**src/rtl/axi_single_beat_initiator.sv**
```systemverilog
// Single-outstanding AXI initiator: turns one host command into one single-beat
// AXI write or read and hands the captured response back to the host.
module axi_single_beat_initiator #(
    parameter int ADDR_W = 32,
    parameter int DATA_W = 64
) (
    input  logic                  dut_clock,
    input  logic                  dut_reset_n,
    input  logic                  cmd_valid,
    output logic                  cmd_ready,
    input  logic                  cmd_write,
    input  logic [ADDR_W-1:0]     cmd_addr,
    input  logic [DATA_W-1:0]     cmd_wdata,
    input  logic [DATA_W/8-1:0]   cmd_strb,
    output logic                  rsp_valid,
    input  logic                  rsp_ready,
    output logic [DATA_W-1:0]     rsp_rdata,
    output logic [1:0]            rsp_resp,
    output logic [ADDR_W-1:0]     aw_addr,
    output logic                  aw_valid,
    input  logic                  aw_ready,
    output logic [DATA_W-1:0]     w_data,
    output logic [DATA_W/8-1:0]   w_strb,
    output logic                  w_valid,
    input  logic                  w_ready,
    input  logic [1:0]            b_resp,
    input  logic                  b_valid,
    output logic                  b_ready,
    output logic [ADDR_W-1:0]     ar_addr,
    output logic                  ar_valid,
    input  logic                  ar_ready,
    input  logic [DATA_W-1:0]     r_data,
    input  logic [1:0]            r_resp,
    input  logic                  r_valid,
    output logic                  r_ready
);

    localparam int STRB_W = DATA_W / 8;

    typedef enum logic [2:0] {
        IDLE,
        WR_AW_W,
        WR_B,
        RD_AR,
        RD_R,
        RSP
    } state_t;

    state_t              state_reg, state_next;
    logic                cmd_ready_reg, cmd_ready_next;
    logic                aw_valid_reg, aw_valid_next;
    logic                w_valid_reg, w_valid_next;
    logic                b_ready_reg, b_ready_next;
    logic                ar_valid_reg, ar_valid_next;
    logic                r_ready_reg, r_ready_next;
    logic                rsp_valid_reg, rsp_valid_next;
    logic                aw_done_reg, aw_done_next;
    logic                w_done_reg, w_done_next;
    logic [ADDR_W-1:0]   aw_addr_reg, aw_addr_next;
    logic [ADDR_W-1:0]   ar_addr_reg, ar_addr_next;
    logic [DATA_W-1:0]   w_data_reg, w_data_next;
    logic [STRB_W-1:0]   w_strb_reg, w_strb_next;
    logic [DATA_W-1:0]   rsp_rdata_reg, rsp_rdata_next;
    logic [1:0]          rsp_resp_reg, rsp_resp_next;
    logic                aw_done_now, w_done_now;

    always_ff @(posedge dut_clock or negedge dut_reset_n) begin
        if (!dut_reset_n) begin
            state_reg     <= IDLE;
            cmd_ready_reg <= 1'b0;
            aw_valid_reg  <= 1'b0;
            w_valid_reg   <= 1'b0;
            b_ready_reg   <= 1'b0;
            ar_valid_reg  <= 1'b0;
            r_ready_reg   <= 1'b0;
            rsp_valid_reg <= 1'b0;
            aw_done_reg   <= 1'b0;
            w_done_reg    <= 1'b0;
            aw_addr_reg   <= '0;
            ar_addr_reg   <= '0;
            w_data_reg    <= '0;
            w_strb_reg    <= '0;
            rsp_rdata_reg <= '0;
            rsp_resp_reg  <= '0;
        end else begin
            state_reg     <= state_next;
            cmd_ready_reg <= cmd_ready_next;
            aw_valid_reg  <= aw_valid_next;
            w_valid_reg   <= w_valid_next;
            b_ready_reg   <= b_ready_next;
            ar_valid_reg  <= ar_valid_next;
            r_ready_reg   <= r_ready_next;
            rsp_valid_reg <= rsp_valid_next;
            aw_done_reg   <= aw_done_next;
            w_done_reg    <= w_done_next;
            aw_addr_reg   <= aw_addr_next;
            ar_addr_reg   <= ar_addr_next;
            w_data_reg    <= w_data_next;
            w_strb_reg    <= w_strb_next;
            rsp_rdata_reg <= rsp_rdata_next;
            rsp_resp_reg  <= rsp_resp_next;
        end
    end

    always_comb begin
        state_next     = state_reg;
        cmd_ready_next = cmd_ready_reg;
        aw_valid_next  = aw_valid_reg;
        w_valid_next   = w_valid_reg;
        b_ready_next   = b_ready_reg;
        ar_valid_next  = ar_valid_reg;
        r_ready_next   = r_ready_reg;
        rsp_valid_next = rsp_valid_reg;
        aw_done_next   = aw_done_reg;
        w_done_next    = w_done_reg;
        aw_addr_next   = aw_addr_reg;
        ar_addr_next   = ar_addr_reg;
        w_data_next    = w_data_reg;
        w_strb_next    = w_strb_reg;
        rsp_rdata_next = rsp_rdata_reg;
        rsp_resp_next  = rsp_resp_reg;
        aw_done_now    = 1'b0;
        w_done_now     = 1'b0;

        case (state_reg)
            IDLE: begin
                // cmd_ready comes up one edge after reset release and stays up while idle
                cmd_ready_next = 1'b1;
                if (cmd_valid && cmd_ready_reg) begin
                    cmd_ready_next = 1'b0;
                    if (cmd_write) begin
                        state_next    = WR_AW_W;
                        aw_valid_next = 1'b1;
                        w_valid_next  = 1'b1;
                        aw_addr_next  = cmd_addr;
                        w_data_next   = cmd_wdata;
                        w_strb_next   = cmd_strb;
                        aw_done_next  = 1'b0;
                        w_done_next   = 1'b0;
                    end else begin
                        state_next    = RD_AR;
                        ar_valid_next = 1'b1;
                        ar_addr_next  = cmd_addr;
                    end
                end
            end
            WR_AW_W: begin
                // AW and W complete independently, in either order or together
                aw_done_now = aw_done_reg || (aw_valid_reg && aw_ready);
                w_done_now  = w_done_reg || (w_valid_reg && w_ready);
                if (aw_valid_reg && aw_ready) begin
                    aw_valid_next = 1'b0;
                end
                if (w_valid_reg && w_ready) begin
                    w_valid_next = 1'b0;
                end
                if (aw_done_now && w_done_now) begin
                    state_next   = WR_B;
                    b_ready_next = 1'b1;
                    aw_done_next = 1'b0;
                    w_done_next  = 1'b0;
                end else begin
                    aw_done_next = aw_done_now;
                    w_done_next  = w_done_now;
                end
            end
            WR_B: begin
                if (b_valid && b_ready_reg) begin
                    b_ready_next   = 1'b0;
                    rsp_resp_next  = b_resp;
                    rsp_rdata_next = '0;
                    state_next     = RSP;
                end
            end
            RD_AR: begin
                if (ar_valid_reg && ar_ready) begin
                    ar_valid_next = 1'b0;
                    r_ready_next  = 1'b1;
                    state_next    = RD_R;
                end
            end
            RD_R: begin
                if (r_valid && r_ready_reg) begin
                    r_ready_next   = 1'b0;
                    rsp_rdata_next = r_data;
                    rsp_resp_next  = r_resp;
                    state_next     = RSP;
                end
            end
            RSP: begin
                // rsp_valid is a registered Moore output, so it rises one edge after entry
                rsp_valid_next = 1'b1;
                if (rsp_valid_reg && rsp_ready) begin
                    rsp_valid_next = 1'b0;
                    cmd_ready_next = 1'b1;
                    state_next     = IDLE;
                end
            end
            default: begin
                state_next = IDLE;
            end
        endcase
    end

    assign cmd_ready = cmd_ready_reg;
    assign aw_valid  = aw_valid_reg;
    assign aw_addr   = aw_addr_reg;
    assign w_valid   = w_valid_reg;
    assign w_data    = w_data_reg;
    assign w_strb    = w_strb_reg;
    assign b_ready   = b_ready_reg;
    assign ar_valid  = ar_valid_reg;
    assign ar_addr   = ar_addr_reg;
    assign r_ready   = r_ready_reg;
    assign rsp_valid = rsp_valid_reg;
    assign rsp_rdata = rsp_rdata_reg;
    assign rsp_resp  = rsp_resp_reg;

endmodule
```
**config.mk**
```make
export PLATFORM = asap7
export DESIGN_NAME = axi_single_beat_initiator
export DESIGN_NICKNAME = d
export VERILOG_FILES = /design/src/rtl/axi_single_beat_initiator.sv
export SDC_FILE = /design/constraint.sdc
export NUM_CORES = 1
export LEC_CHECK = 0
export ABC_AREA = 1
export ABC_CLOCK_PERIOD_IN_PS = 210
export BUFFER_PORTS_ARGS = -buffer_cell BUFx4_ASAP7_75t_R
export CAP_MARGIN = 10
export CORE_MARGIN = 2.5
export CORE_UTILIZATION = 52
export CORNER = BC
export CTS_CLUSTER_SIZE = 16
export DETAILED_ROUTE_END_ITERATION = 10
export PLACE_DENSITY = 0.86
export SLEW_MARGIN = 20
export SYNTH_ARGS = -nofsm -noshare
export SYNTH_HDL_FRONTEND = slang
export SYNTH_SLANG_ARGS = --single-unit
```
**constraint.sdc**
```tcl
# times in ps, capacitances in fF
create_clock -name dut_clock -period 210 [get_ports dut_clock]
set_input_delay 10.5 -clock dut_clock [delete_from_list [all_inputs] [get_ports dut_clock]]
set_output_delay 10.5 -clock dut_clock [all_outputs]
set_load 2 [all_outputs]
```
Word level (Yosys, flattened, before mapping)
Cells that the tools add are included.

Register bits after elaboration: 214. Input bits: 182. Output and inout port bits: 209. Word-level logic and storage cells: 100.

Eq/ne operators: 15. Mux-type cells: 40. Bitwise gates (word level): 1. Reduce and logical (&&, ||, !) cells: 28.

Operator list (count): $mux 64 (2); $pmux 64 s2 (1); $ne 2x2->1 const B (10); $mux 1 (18); $mux 3 (6); $pmux 3 s6 (1); $reduce_and 3->1 (6); $pmux 1 s2 (8); $reduce_and 4->1 (3); $reduce_bool 2->1 (6); $logic_and 1x1->1 (8); $eq 3x2->1 const B (2); $eq 3x3->1 const B (2); $mux 2 (3); $reduce_and 6->1 (1); $pmux 2 s2 (1); $eq 3x1->1 const B (1); $logic_not 3->1 (1); $logic_or 1x1->1 (2); $reduce_and 2->1 (1); $not 1->1 (1).

Depth between registers and ports, before layout
Gate-level depths: netlist of the first run.

Depth after elaboration: 5. Mapped depth: 9. Mapped depth without buffers: 8.

Least setup slack after synthesis of the first run
No wires, ideal clock.

Path type: flip-flop to flip-flop. Start: register state_reg[2]. End: register rsp_rdata_reg[14] (netlist: rsp_rdata[14]). Setup time: 15.3 ps. Data arrival time: 175.0 ps. Required time: 194.7 ps. Slack: 19.7 ps. Stages on the path, launching flop included: 10. Buffers on the path: 3. Clock period less this slack: 190.3 ps. Path through: DFFASRHQNx1 > BUFx6f > INVx2 > NOR3x1 > NAND2x1 > AND3x1 > BUFx6f > BUFx6f > NAND2x1 > OAI21x1.

Cells in the longest elaborated chain, start to end: 3. Elaborated cells between the ends (all ways): 7. Classes of those cells: 4 x eq/ne; 1 x mux; 2 x reduce/logical.

Ends and longest elaborated chain: start, declared (RTL line 49) `state_t state_reg, state_next;`; start signal, assigned (RTL line 86) `state_reg <= state_next;`; $eq 3x3->1 or $eq 3x2->1 (tied branches) (RTL line 125) `case (state_reg)`; $ne 2x2->1 (no source line) or $reduce_bool 2->1 (tied branches); $reduce_and 3->1 (no source line); end signal, assigned (RTL line 100) `rsp_rdata_reg <= rsp_rdata_next;`; end, declared (RTL line 63) `logic [DATA_W-1:0] rsp_rdata_reg, rsp_rdata_next;`.

Parallel ways exist; a longest one is shown, timed or not. A chain may end at the register's enable or synchronous reset.

Worst setup path in the final report of the first run
Start: register cmd_ready_reg (netlist: cmd_ready). End: register w_data_reg[3] (netlist: w_data[3]).

Cells in the longest elaborated chain, start to end: 2.

Ends and longest elaborated chain: start, declared (RTL line 50) `logic cmd_ready_reg, cmd_ready_next;`; start signal, assigned (RTL line 87) `cmd_ready_reg <= cmd_ready_next;`; $logic_and 1x1->1 (RTL line 129) `if (cmd_valid && cmd_ready_reg) begin`; $reduce_and 3->1 (no source line); end signal, assigned (RTL line 98) `w_data_reg <= w_data_next;`; end, declared (RTL line 61) `logic [DATA_W-1:0] w_data_reg, w_data_next;`.

No other way between the ends.

==> out/qor.txt, run 1 <==
# port buffers: 390
Via density per instance: 6.797
RSZ-0062 raised after global routing: true
Outcome: complete, but fails checks
Setup violators final: 80
Critical-path maximum fanout: 34
WL M2: 1629 µm
Wire length per cell: 2.969 µm
Synth Area per Inst: 0.1444 µm²
CTS tree: built
Layout Nets: 2474
H-tree Lvls: 1
Post-layout util: 94.68%
Worst path bufs/invs: 3
Synth Cell Area: 142.5 µm²
Row cnt: 60
Initial core utilization: 53.42%
Most frequent cells in the layout: BUFx2, BUFx4, INVx1
Core ar.: 266.8 µm²
Pins Over Slew Limit: 0
Kind of critical path: reg -> reg
CP peak stage delay: 48 ps
Total track usage: 13.15%
First-pass detailed-route iteration total: 4
F_max: 4.528 GHz
CTS buffer count: 24
Critical Path RT: 267 ps
Power Dens Cells: 38840 mW/mm²
WL M4: 1348 µm
Final Cycle Share: 105.2%
Die Wd: 21.56 µm
Final hold slack: -1.148 ps
Total grt overflow: 0
Gpl congestion: 0.5644
Worst Clk Skew: 6.941 ps
Worst-path cell chain: INVx2, NAND2x1, INVx1, NAND2x1, OR2x6, BUFx12f, NAND2x1, OA21x2
Share of cells above drive strength 1: 54.04%
# diodes: 0
Vias in the first global route: 12560
Pin count of the biggest net entering global routing: 48
# IOs: 391
Fin. Hold Viols: 2
Final worst slack: -10.83 ps
Final ANT Viol Nets: 0
Synth Register Bits: 214
Yosys Warn Count: 1
Die area: 464.7 µm²
Setup crit end kind: register
Initial drt markers: 424
Clock transition at the registers of the reported paths: 15 ps
Post-Layout Cell Count: 2424
M3 WL: 3554 µm
DRC: 0
Post-DP HPWL: 3358 µm
Sequential fraction of the synthesis area: 56.91%
Max Root-Sink Buffers: 3
Mapped Cells: 987
Clock sink count: 214
Post-Route WL: 7197 µm
Worst-margin pin slew: 167.5 ps
Setup WS pre-CTS: 10.09 ps
TNS Setup: -288.8 ps
Maximum VDD drop: 26.00 mV
CP arrival: 278 ps
Delay-heaviest family, CP: simple AND/OR/NAND/NOR gates
Pleak: 137.7 nW
Dpl cells: 1696
Worst-skew pair later-pin latency: 75 ps
Root Buffer Master: BUFx4
Most common cell after layout, fill and taps aside: BUFx2
Worst slew margin: 47.67%
Failing checks: hold timing, setup timing
Slowest CP cell: DFFASRHQNx1
Class of the worst hold path: in -> async
Die Ht: 21.56 µm
DR vias: 16480
Netlist cell types: 26
Most frequent CP cell: NAND2x1
Minimum clock period after layout: 220.8 ps
Global-route wire length before repair: 7574 µm
Max Cap Viol: 0
Area growth from synthesis to layout: 77.24%
Startpoint types: register
cell type report:
| type | instances | area [µm²] |
|---|---|---|
| tie | 214 | 9.360 |
| tap | 120 | 3.499 |
| inverter | 250 | 11.02 |
| fill | 551 | 14.19 |
| timing repair buffer | 1113 | 95.83 |
| clock buffer | 38 | 5.468 |
| multi-input combinational | 475 | 46.32 |
| sequential | 214 | 81.12 |
final timing paths:
kind	start	endpoint	slack, ps	depth (start not counted)
worst max-delay path	cmd_ready	w_data[3]	-11	8
min in group dut_clock	r_data[21]	rsp_rdata[21]	3	7
worst max register to register	cmd_ready	w_data[3]	-11	8
worst min-delay path	dut_reset_n	cmd_ready	-1	5
max in group asynchronous	dut_reset_n	aw_addr[25]	139	5
worst min register to register	rsp_rdata[62]	rsp_rdata[62]	39	1
worst register-to-register path, stage by stage, from the launching register on:
cell and delay (ps):
DFFASRHQNx1 48, INVx2 11, NAND2x1 11, INVx1 10, NAND2x1 10, OR2x6 29
BUFx12f 31, NAND2x1 35, OA21x2 19
timing repair:
action / CTS / global route
setup buffers: 0 / 2
gates resized for setup: 0 / 26
endpoints found under the setup margin: 0 / 104
hold endpoints to repair: 262 / 204
hold buffers: 351 / 332
per-stage QoR:
stage / cell area (µm²) / power (mW) / hold WS (ps)
floorplan: 151.9 / 5.682 / -6.404
global placement: 195.1 / 7.593 / 30.06
detailed placement: 195.1 / 7.652 / 31.71
CTS: 226.1 / 9.083 / -30.31
global route: 252.6 / 9.975 / 0.2306
finish: 252.6 / 9.811 / -1.148
metal layers:
metal	vias up	track usage, %
M2	8366	23.51
M3	2329	28.13
M5	2	5.912
M4	473	6.886
M1	5307	-
M7	-	0
M6	0	0
cells by family after synthesis:
family                 share of synthesized area [%]
DFF                                            56.91
AOI/OAI and AO/OA                              16.36
and+or+nand+nor                                15.87
buffers and inverters                          10.83
other                                        0.03069
report_power, final:
part | internal [mW] | switching (mW)
combinational | 2.74 | 2.53
sequential | 2.69 | 0.639
clock | 0.642 | 0.568
synth_stat cells:
master       count  area, µm²
AOI22x1          1     0.1458
AND2x2           4     0.3499
BUFx2           21      1.531
OA21x2          78      7.961
TIEHIx1          1    0.04374
AO21x1          65      5.686
NOR2x1          70      6.124
NAND2x1        166      14.52
OAI21x1         74      8.631
AO31x2           1     0.2333
DFFASRHQNx1    214      81.12
BUFx6f          10      1.458
INVx1          246      10.76
AO22x1           1     0.1312
OR2x2            1    0.08748
NAND3x1          4     0.6415
NOR3x1           2     0.3208
BUFx4f           1     0.1166
NAND3x2          1     0.2916
INVx2            3     0.1750
AOI211x1         1     0.1750
AOI21x1          3     0.3499
INVx4            1    0.08748
OR4x1            1     0.1021
BUFx3           15      1.312
AND3x1           2     0.1750
(Power assumes the default switching activity.)
==> inputs of run 2 (changes only) <==
Settings changed: ABC_CLOCK_PERIOD_IN_PS 210 to 180, CORE_UTILIZATION 52 to 47, GPL_TIMING_DRIVEN set to 1, PLACE_DENSITY 0.86 to 0.82.
Clock period 210 ps to 180 ps, I/O delays scaled along.
==> out/qor.txt, run 2 (synthesized netlist as in run 1, its figures left out) <==
Dpl cells: 1731 (was 1696)
F_max: 4.929 GHz (was 4.528 GHz)
Final worst slack: -22.90 ps (was -10.83 ps)
Hold path start: cmd_wdata[57]
# port buffers: 390 (unchanged)
Global-route wire length before repair: 7967 µm (was 7574 µm)
Startpoint types: register (unchanged)
Via density per instance: 6.779 (was 6.797)
Total track usage: 12.67% (was 13.15%)
Class of the worst hold path: in -> reg (was in -> async)
CP peak stage delay: 49 ps (was 48 ps)
Most common cell after layout, fill and taps aside: BUFx2 (unchanged)
Maximum VDD drop: 21.47 mV (was 26.00 mV)
Kind of critical path: reg -> reg (unchanged)
Pin count of the biggest net entering global routing: 39 (was 48)
Row cnt: 63 (was 60)
FF-to-FF setup slack: -23 ps (was -11 ps)
Worst path bufs/invs: 2 (was 3)
Post-DP HPWL: 3415 µm (was 3358 µm)
CTS buffer count: 25 (was 24)
Critical Path RT: 241 ps (was 267 ps)
Worst R2R Start: state_reg[0] (was cmd_ready)
Worst Setup SP: state_reg[0] (was cmd_ready)
Clock transition at the registers of the reported paths: 15 ps (about the same)
DR vias: 17070 (was 16480)
Gpl congestion: 0.5813 (was 0.5644)
Failing checks: setup timing (was hold timing, setup timing)
Final ANT Viol Nets: 0 (unchanged)
Power Dens Cells: 44690 mW/mm² (was 38840 mW/mm²)
Pins Over Slew Limit: 0 (unchanged)
M3 WL: 3853 µm (was 3554 µm)
Minimum clock period after layout: 202.9 ps (was 220.8 ps)
First-pass detailed-route iteration total: 4 (unchanged)
Die Wd: 22.41 µm (was 21.56 µm)
Area growth from synthesis to layout: 90.65% (was 77.24%)
Wire length per cell: 3.069 µm (was 2.969 µm)
Post-Layout Cell Count: 2518 (was 2424)
Most frequent CP cell: BUFx6f (was NAND2x1)
Die area: 502.4 µm² (was 464.7 µm²)
Worst slew margin: 61.06% (was 47.67%)
Max Cap Viol: 0 (unchanged)
Logic depth of the worst path, buffers included: 6 (was 8)
Fin. Hold Viols: 0 (was 2)
Outcome: complete, but fails checks (unchanged)
R2R cell count: 6 (was 8)
CP arrival: 264 ps (was 278 ps)
Hold depth: 6
Post-layout util: 92.16% (was 94.68%)
Max Root-Sink Buffers: 3 (unchanged)
CTS tree: built (unchanged)
Clock sink count: 214 (unchanged)
WL M4: 1293 µm (was 1348 µm)
Worst Clk Skew: 6.704 ps (was 6.941 ps)
Most frequent cells in the layout: BUFx2, BUFx4, INVx1 (unchanged)
Total grt overflow: 0 (unchanged)
DRC: 0 (unchanged)
Worst-margin pin slew: 124.6 ps (was 167.5 ps)
# IOs: 391 (unchanged)
Setup violators final: 209 (was 80)
Tot Pwr: 12.14 mW (was 9.811 mW)
Post-Route WL: 7728 µm (was 7197 µm)
Setup crit end kind: register (unchanged)
WL M2: 1850 µm (was 1629 µm)
Layout Nets: 2557 (was 2474)
Core ar.: 294.9 µm² (was 266.8 µm²)
Initial core utilization: 48.34% (was 53.42%)
Worst-path cell chain: BUFx6f, NAND2x2, OR4x2, BUFx6f, NOR2x1, AO21x1 (was INVx2, NAND2x1, INVx1, NAND2x1, OR2x6, BUFx12f, NAND2x1, OA21x2)
Slowest CP cell: OR4x2 (was DFFASRHQNx1)
H-tree Lvls: 1 (unchanged)
Delay-heaviest family, CP: simple AND/OR/NAND/NOR gates (unchanged)
Share of cells above drive strength 1: 59.20% (was 54.04%)
Final Cycle Share: 112.7% (was 105.2%)
Die Ht: 22.41 µm (was 21.56 µm)
# diodes: 0 (unchanged)
Vias in the first global route: 13080 (was 12560)
Critical-path maximum fanout: 7 (was 34)
Pleak: 163.3 nW (was 137.7 nW)
Root Buffer Master: BUFx4 (unchanged)
Worst-skew pair later-pin latency: 74 ps (was 75 ps)
RSZ-0062 raised after global routing: true (unchanged)
Initial drt markers: 325 (was 424)
==> run 2: path summary, 6_finish.rpt <==
check,to
worst max-delay path,ar_addr[25]
worst min-delay path,w_data[57]
worst max register to register,ar_addr[25]
worst min register to register,rsp_rdata[50]
max in group asynchronous,w_data[22]
min in group asynchronous,w_strb[1]
==> run 2: worst min-delay path, delay by kind of cell <==
kind	cells	cell delay (ps)
buffers and inverters	5	64
AOI/OAI and AO/OA	1	16
==> run 2: metal layers <==
metal / part of all wire, % / track usage (%)
M7: 0.065 / 0
M6: 0.026 / 0
M5: 9.3 / 6.026
M4: 17 / 5.794
M3: 50 / 26.70
M2: 24 / 23.47
==> run 2: layout make-up <==
cell class              count  area (µm²)
inverters                 250       11.12
clock inverters             1     0.07290
multi-input cells         479       51.88
clock buffers              43       6.080
repair buffers           1191       108.4
tie cells                 214       9.360
fillers                   625       23.11
well taps                 126       3.674
flip-flops and latches    214       81.12
==> run 2: what timing repair did <==
action / in CTS / in global routing
gates cloned: 19 / 21
gates resized for setup: 71 / 124
endpoints found under the setup margin: 202 / 209
hold buffers: 362 / 319
pin swaps: 16 / 20
endpoints found under the hold margin: 391 / 162
setup buffers: 13 / 11
==> run 2: stage by stage <==
| stage | TNS, ps | hold WS, ps | area, µm² | setup WS (ps) |
|---|---|---|---|---|
| after floorplan | -148.4 | -7.904 | 153.6 | -3.031 |
| after global placement | -762.9 | 22.76 | 198.6 | -11.62 |
| after detailed placement | -961.6 | 22.06 | 198.6 | -13.76 |
| after CTS | -553.0 | -29.70 | 238.9 | -7.902 |
| after global routing | -3127 | 1.159 | 271.7 | -23.73 |
| final | -2471 | 1.716 | 271.7 | -22.90 |
==> run 2: where the power goes <==
| group | switching (mW) | internal (mW) |
|---|---|---|
| registers | 0.811 | 3.14 |
| logic | 3.13 | 3.54 |
| clock network | 0.696 | 0.828 |
| total | 4.64 | 7.51 |
==> inputs of run 3 (changes only) <==
Settings changed: ABC_AREA 1 to not set, CORE_UTILIZATION 47 to 46, PLACE_DENSITY 0.82 to 0.81.
==> out/qor.txt, run 3 <==
Outcome: complete, but fails checks (unchanged)
Failing checks: setup timing (unchanged)
Max Cap Viol: 0 (unchanged)
Worst-margin pin slew: 88.51 ps (was 124.6 ps)
Die area: 493.0 µm² (was 502.4 µm²)
Final Cycle Share: 106.7% (was 112.7%)
Startpoint types: register (unchanged)
Yosys Warn Count: 1 (unchanged)
Clock transition at the registers of the reported paths: 17 ps (was 15 ps)
Pins Over Slew Limit: 0 (unchanged)
Worst-path cell chain: AND2x4, AND5x2, BUFx6f, BUFx12f, NOR2x1, AO21x1 (was BUFx6f, NAND2x2, OR4x2, BUFx6f, NOR2x1, AO21x1)
Via density per instance: 6.689 (was 6.779)
Largest family of logic cells by synthesized area: compound AO/OA/AOI/OAI gates (unchanged)
Pin count of the biggest net entering global routing: 51 (was 39)
# port buffers: 390 (unchanged)
Die Ht: 22.20 µm (was 22.41 µm)
Synth Area per Inst: 0.1537 µm² (was 0.1444 µm²)
Share of cells above drive strength 1: 55.07% (was 59.20%)
H-tree Lvls: 1 (unchanged)
WL M2: 1575 µm (was 1850 µm)
RSZ-0062 raised after global routing: true (unchanged)
Sequential fraction of the synthesis area: 59.58% (was 56.91%)
Vias in the first global route: 12040 (was 13080)
WL M4: 1175 µm (was 1293 µm)
Async SR Flop Fraction: 100.0% (unchanged)
Post-Route WL: 6852 µm (was 7728 µm)
Worst slew margin: 72.34% (was 61.06%)
Class of the worst hold path: in -> reg (unchanged)
FF-to-FF setup slack: -12 ps (was -23 ps)
Final ANT Viol Nets: 0 (unchanged)
Row cnt: 62 (was 63)
Layout Nets: 2435 (was 2557)
Worst Setup SP: state_reg[1] (was state_reg[0])
Fin. Hold Viols: 0 (unchanged)
Tot Pwr: 11.10 mW (was 12.14 mW)
Root Buffer Master: BUFx4 (unchanged)
Most frequent cells in the layout: BUFx2, BUFx4, INVx1 (unchanged)
Worst-skew pair later-pin latency: 72 ps (was 74 ps)
Delay-heaviest family, CP: simple AND/OR/NAND/NOR gates (unchanged)
Initial drt markers: 417 (was 325)
DR top layer: M7 (unchanged)
Kind of critical path: reg -> reg (unchanged)
Fill cell count: 714 (was 625)
First-pass detailed-route iteration total: 4 (unchanged)
Main synth FF type: DFFASRHQNx1 (unchanged)
Worst Clk Skew: 5.043 ps (was 6.704 ps)
CP peak stage delay: 49 ps (about the same)
Core ar.: 286.6 µm² (was 294.9 µm²)
Maximum VDD drop: 20.16 mV (was 21.47 mV)
Critical-path maximum fanout: 20 (was 7)
Netlist cell types: 27 (was 26)
Setup crit end kind: register (unchanged)
# diodes: 0 (unchanged)
Area growth from synthesis to layout: 85.92% (was 90.65%)
Worst path bufs/invs: 2 (unchanged)
Total grt overflow: 0 (unchanged)
Simple-gate portion of the synthesized area: 11.91% (was 15.87%)
Most common cell after layout, fill and taps aside: BUFx2 (unchanged)
Adder-cell share of the synthesized area: 0% (unchanged)
F_max: 5.205 GHz (was 4.929 GHz)
Pleak: 130.7 nW (was 163.3 nW)
Synth area leaders: DFFASRHQNx1, AO21x1, NOR2x1, INVx1, AO22x1 (was DFFASRHQNx1, NAND2x1, INVx1, OAI21x1, OA21x2)
Post-DP HPWL: 3261 µm (was 3415 µm)
Clock sink count: 214 (unchanged)
Initial core utilization: 47.51% (was 48.34%)
Hold path start: cmd_wdata[9] (was cmd_wdata[57])
Global-route wire length before repair: 7150 µm (was 7967 µm)
Die Wd: 22.20 µm (was 22.41 µm)
Wire length per cell: 2.862 µm (was 3.069 µm)
Storage cell area: 81.12 µm² (unchanged)
DR vias: 16010 (was 17070)
Multi-input logic area: 40.02 µm² (was 51.88 µm²)
Synth Cell Area: 136.1 µm² (was 142.5 µm²)
Max Root-Sink Buffers: 3 (unchanged)
TNS Setup: -601.3 ps (was -2471 ps)
Post-synth top area cell: DFFASRHQNx1 (unchanged)
Setup violators final: 136 (was 209)
Slowest CP cell: DFFASRHQNx1 (was OR4x2)
R2R Path End: w_strb[4] (was ar_addr[25])
M3 WL: 3450 µm (was 3853 µm)
Critical Path RT: 245 ps (was 241 ps)
Total track usage: 11.67% (was 12.67%)
Power Dens Cells: 43860 mW/mm² (was 44690 mW/mm²)
Final worst slack: -12.11 ps (was -22.90 ps)
# IOs: 391 (unchanged)
Synth cell count leaders: INVx1, DFFASRHQNx1, AO21x1 (was INVx1, DFFASRHQNx1, NAND2x1)
Post-synthesis share of cell area spent on xor and xnor gates: 0% (unchanged)
CTS tree: built (unchanged)
Most common cell in the synthesized netlist: INVx1 (unchanged)
WHS Endpoint: w_data[9] (was w_data[57])
CTS buffer count: 25 (unchanged)
R2R cell count: 6 (unchanged)
DRC: 0 (unchanged)
Hold depth: 6 (unchanged)
Mapped Cells: 886 (was 987)
Worst R2R Start: state_reg[1] (was state_reg[0])
CP arrival: 257 ps (was 264 ps)
Post-synth top area share: 59.58% (was 56.91%)
Synth Register Bits: 214 (unchanged)
Compound-Gate Fraction of Synth Area: 17.04% (was 16.36%)
Minimum clock period after layout: 192.1 ps (was 202.9 ps)
Gpl congestion: 0.5792 (was 0.5813)
run 3: changes by cell type after synthesis, sizes merged, moves of 63 or more:
cell	delta
NAND2	-155
AO21	+79
OAI21	-71
NOR2	+68
OA21	-67
AO22	+63
run 3: worst min-delay path: stages:
cell and delay, ps:
BUFx2 11, BUFx2 12, BUFx2 13, BUFx4 17
BUFx2 14, AO21x1 14
run 3: cell families (layout without fill, tap and decap cells):
family / Yosys count / in the layout
AND/OR/NAND/NOR: 179 / 179
AO/OA/AOI/OAI: 228 / 228
flip-flops: 214 / 214
other: 1 / 214
buffers and inverters: 264 / 1435
run 3: cell type report:
| cell class | count | area share, % |
|---|---|---|
| Sequential cell | 214 | 32.05 |
| Clock inverter | 1 | 0.1267 |
| Inverter | 217 | 3.767 |
| Clock buffer | 43 | 2.650 |
| Multi-Input combinational cell | 407 | 15.81 |
| Timing Repair Buffer | 1174 | 40.47 |
| Tie cell | 214 | 3.698 |
| Tap cell | 124 | 1.428 |
run 3: power breakdown:
group | total (mW) | internal, mW | switching, mW
clock network | 1.64 | 0.942 | 0.694
registers | 3.76 | 3.08 | 0.689
logic | 5.70 | 3.13 | 2.57
total | 11.1 | 7.15 | 3.96
run 3: how the worst max path moves through the flow:
stage	endpoint	slack, ps	depth (start not counted)
after floorplan	state_reg[0]	0.6	5
after global placement	w_data[45]	2	6
after detailed placement	state_reg[2]	-0.2	5
after CTS	rsp_resp[0]	-3	6
after global routing	rsp_rdata[23]	-15	6
final	w_strb[4]	-12	6
run 3: metrics by stage:
step | instances | hold slack (ps) | worst slack (ps) | utilization [%] | cell area, µm²
3_3_place_gp | 1610 | 17.56 | 2.012 | 65.77 | 188.5
4_1_cts | 1993 | -45.07 | -3.032 | 77.03 | 220.7
6_report | 2394 | 2.521 | -12.11 | 88.33 | 253.1
3_5_place_dp | 1610 | 16.83 | -0.1782 | 65.77 | 188.5
2_1_floorplan | 1099 | -7.904 | 0.6282 | - | 145.5
5_1_grt | 2394 | -0.7529 | -14.71 | 88.33 | 253.1
run 3: what timing repair did:
action                                  4_1_cts  5_1_grt
endpoints found under the setup margin      116      185
setup buffers                                 4        6
hold buffers                                333      384
gates resized for setup                      11       50
cloned                                        2       11
pin swaps                                     1        3
hold endpoints to repair                    428      176
run 3: metal layers:
layer  up-vias  global-route usage (%)
M4         413                   6.321
M3        2105                   24.18
M2        8221                   20.83
M7           -                       0
M5           6                   6.029
M6           6                       0
M1        5262                       -
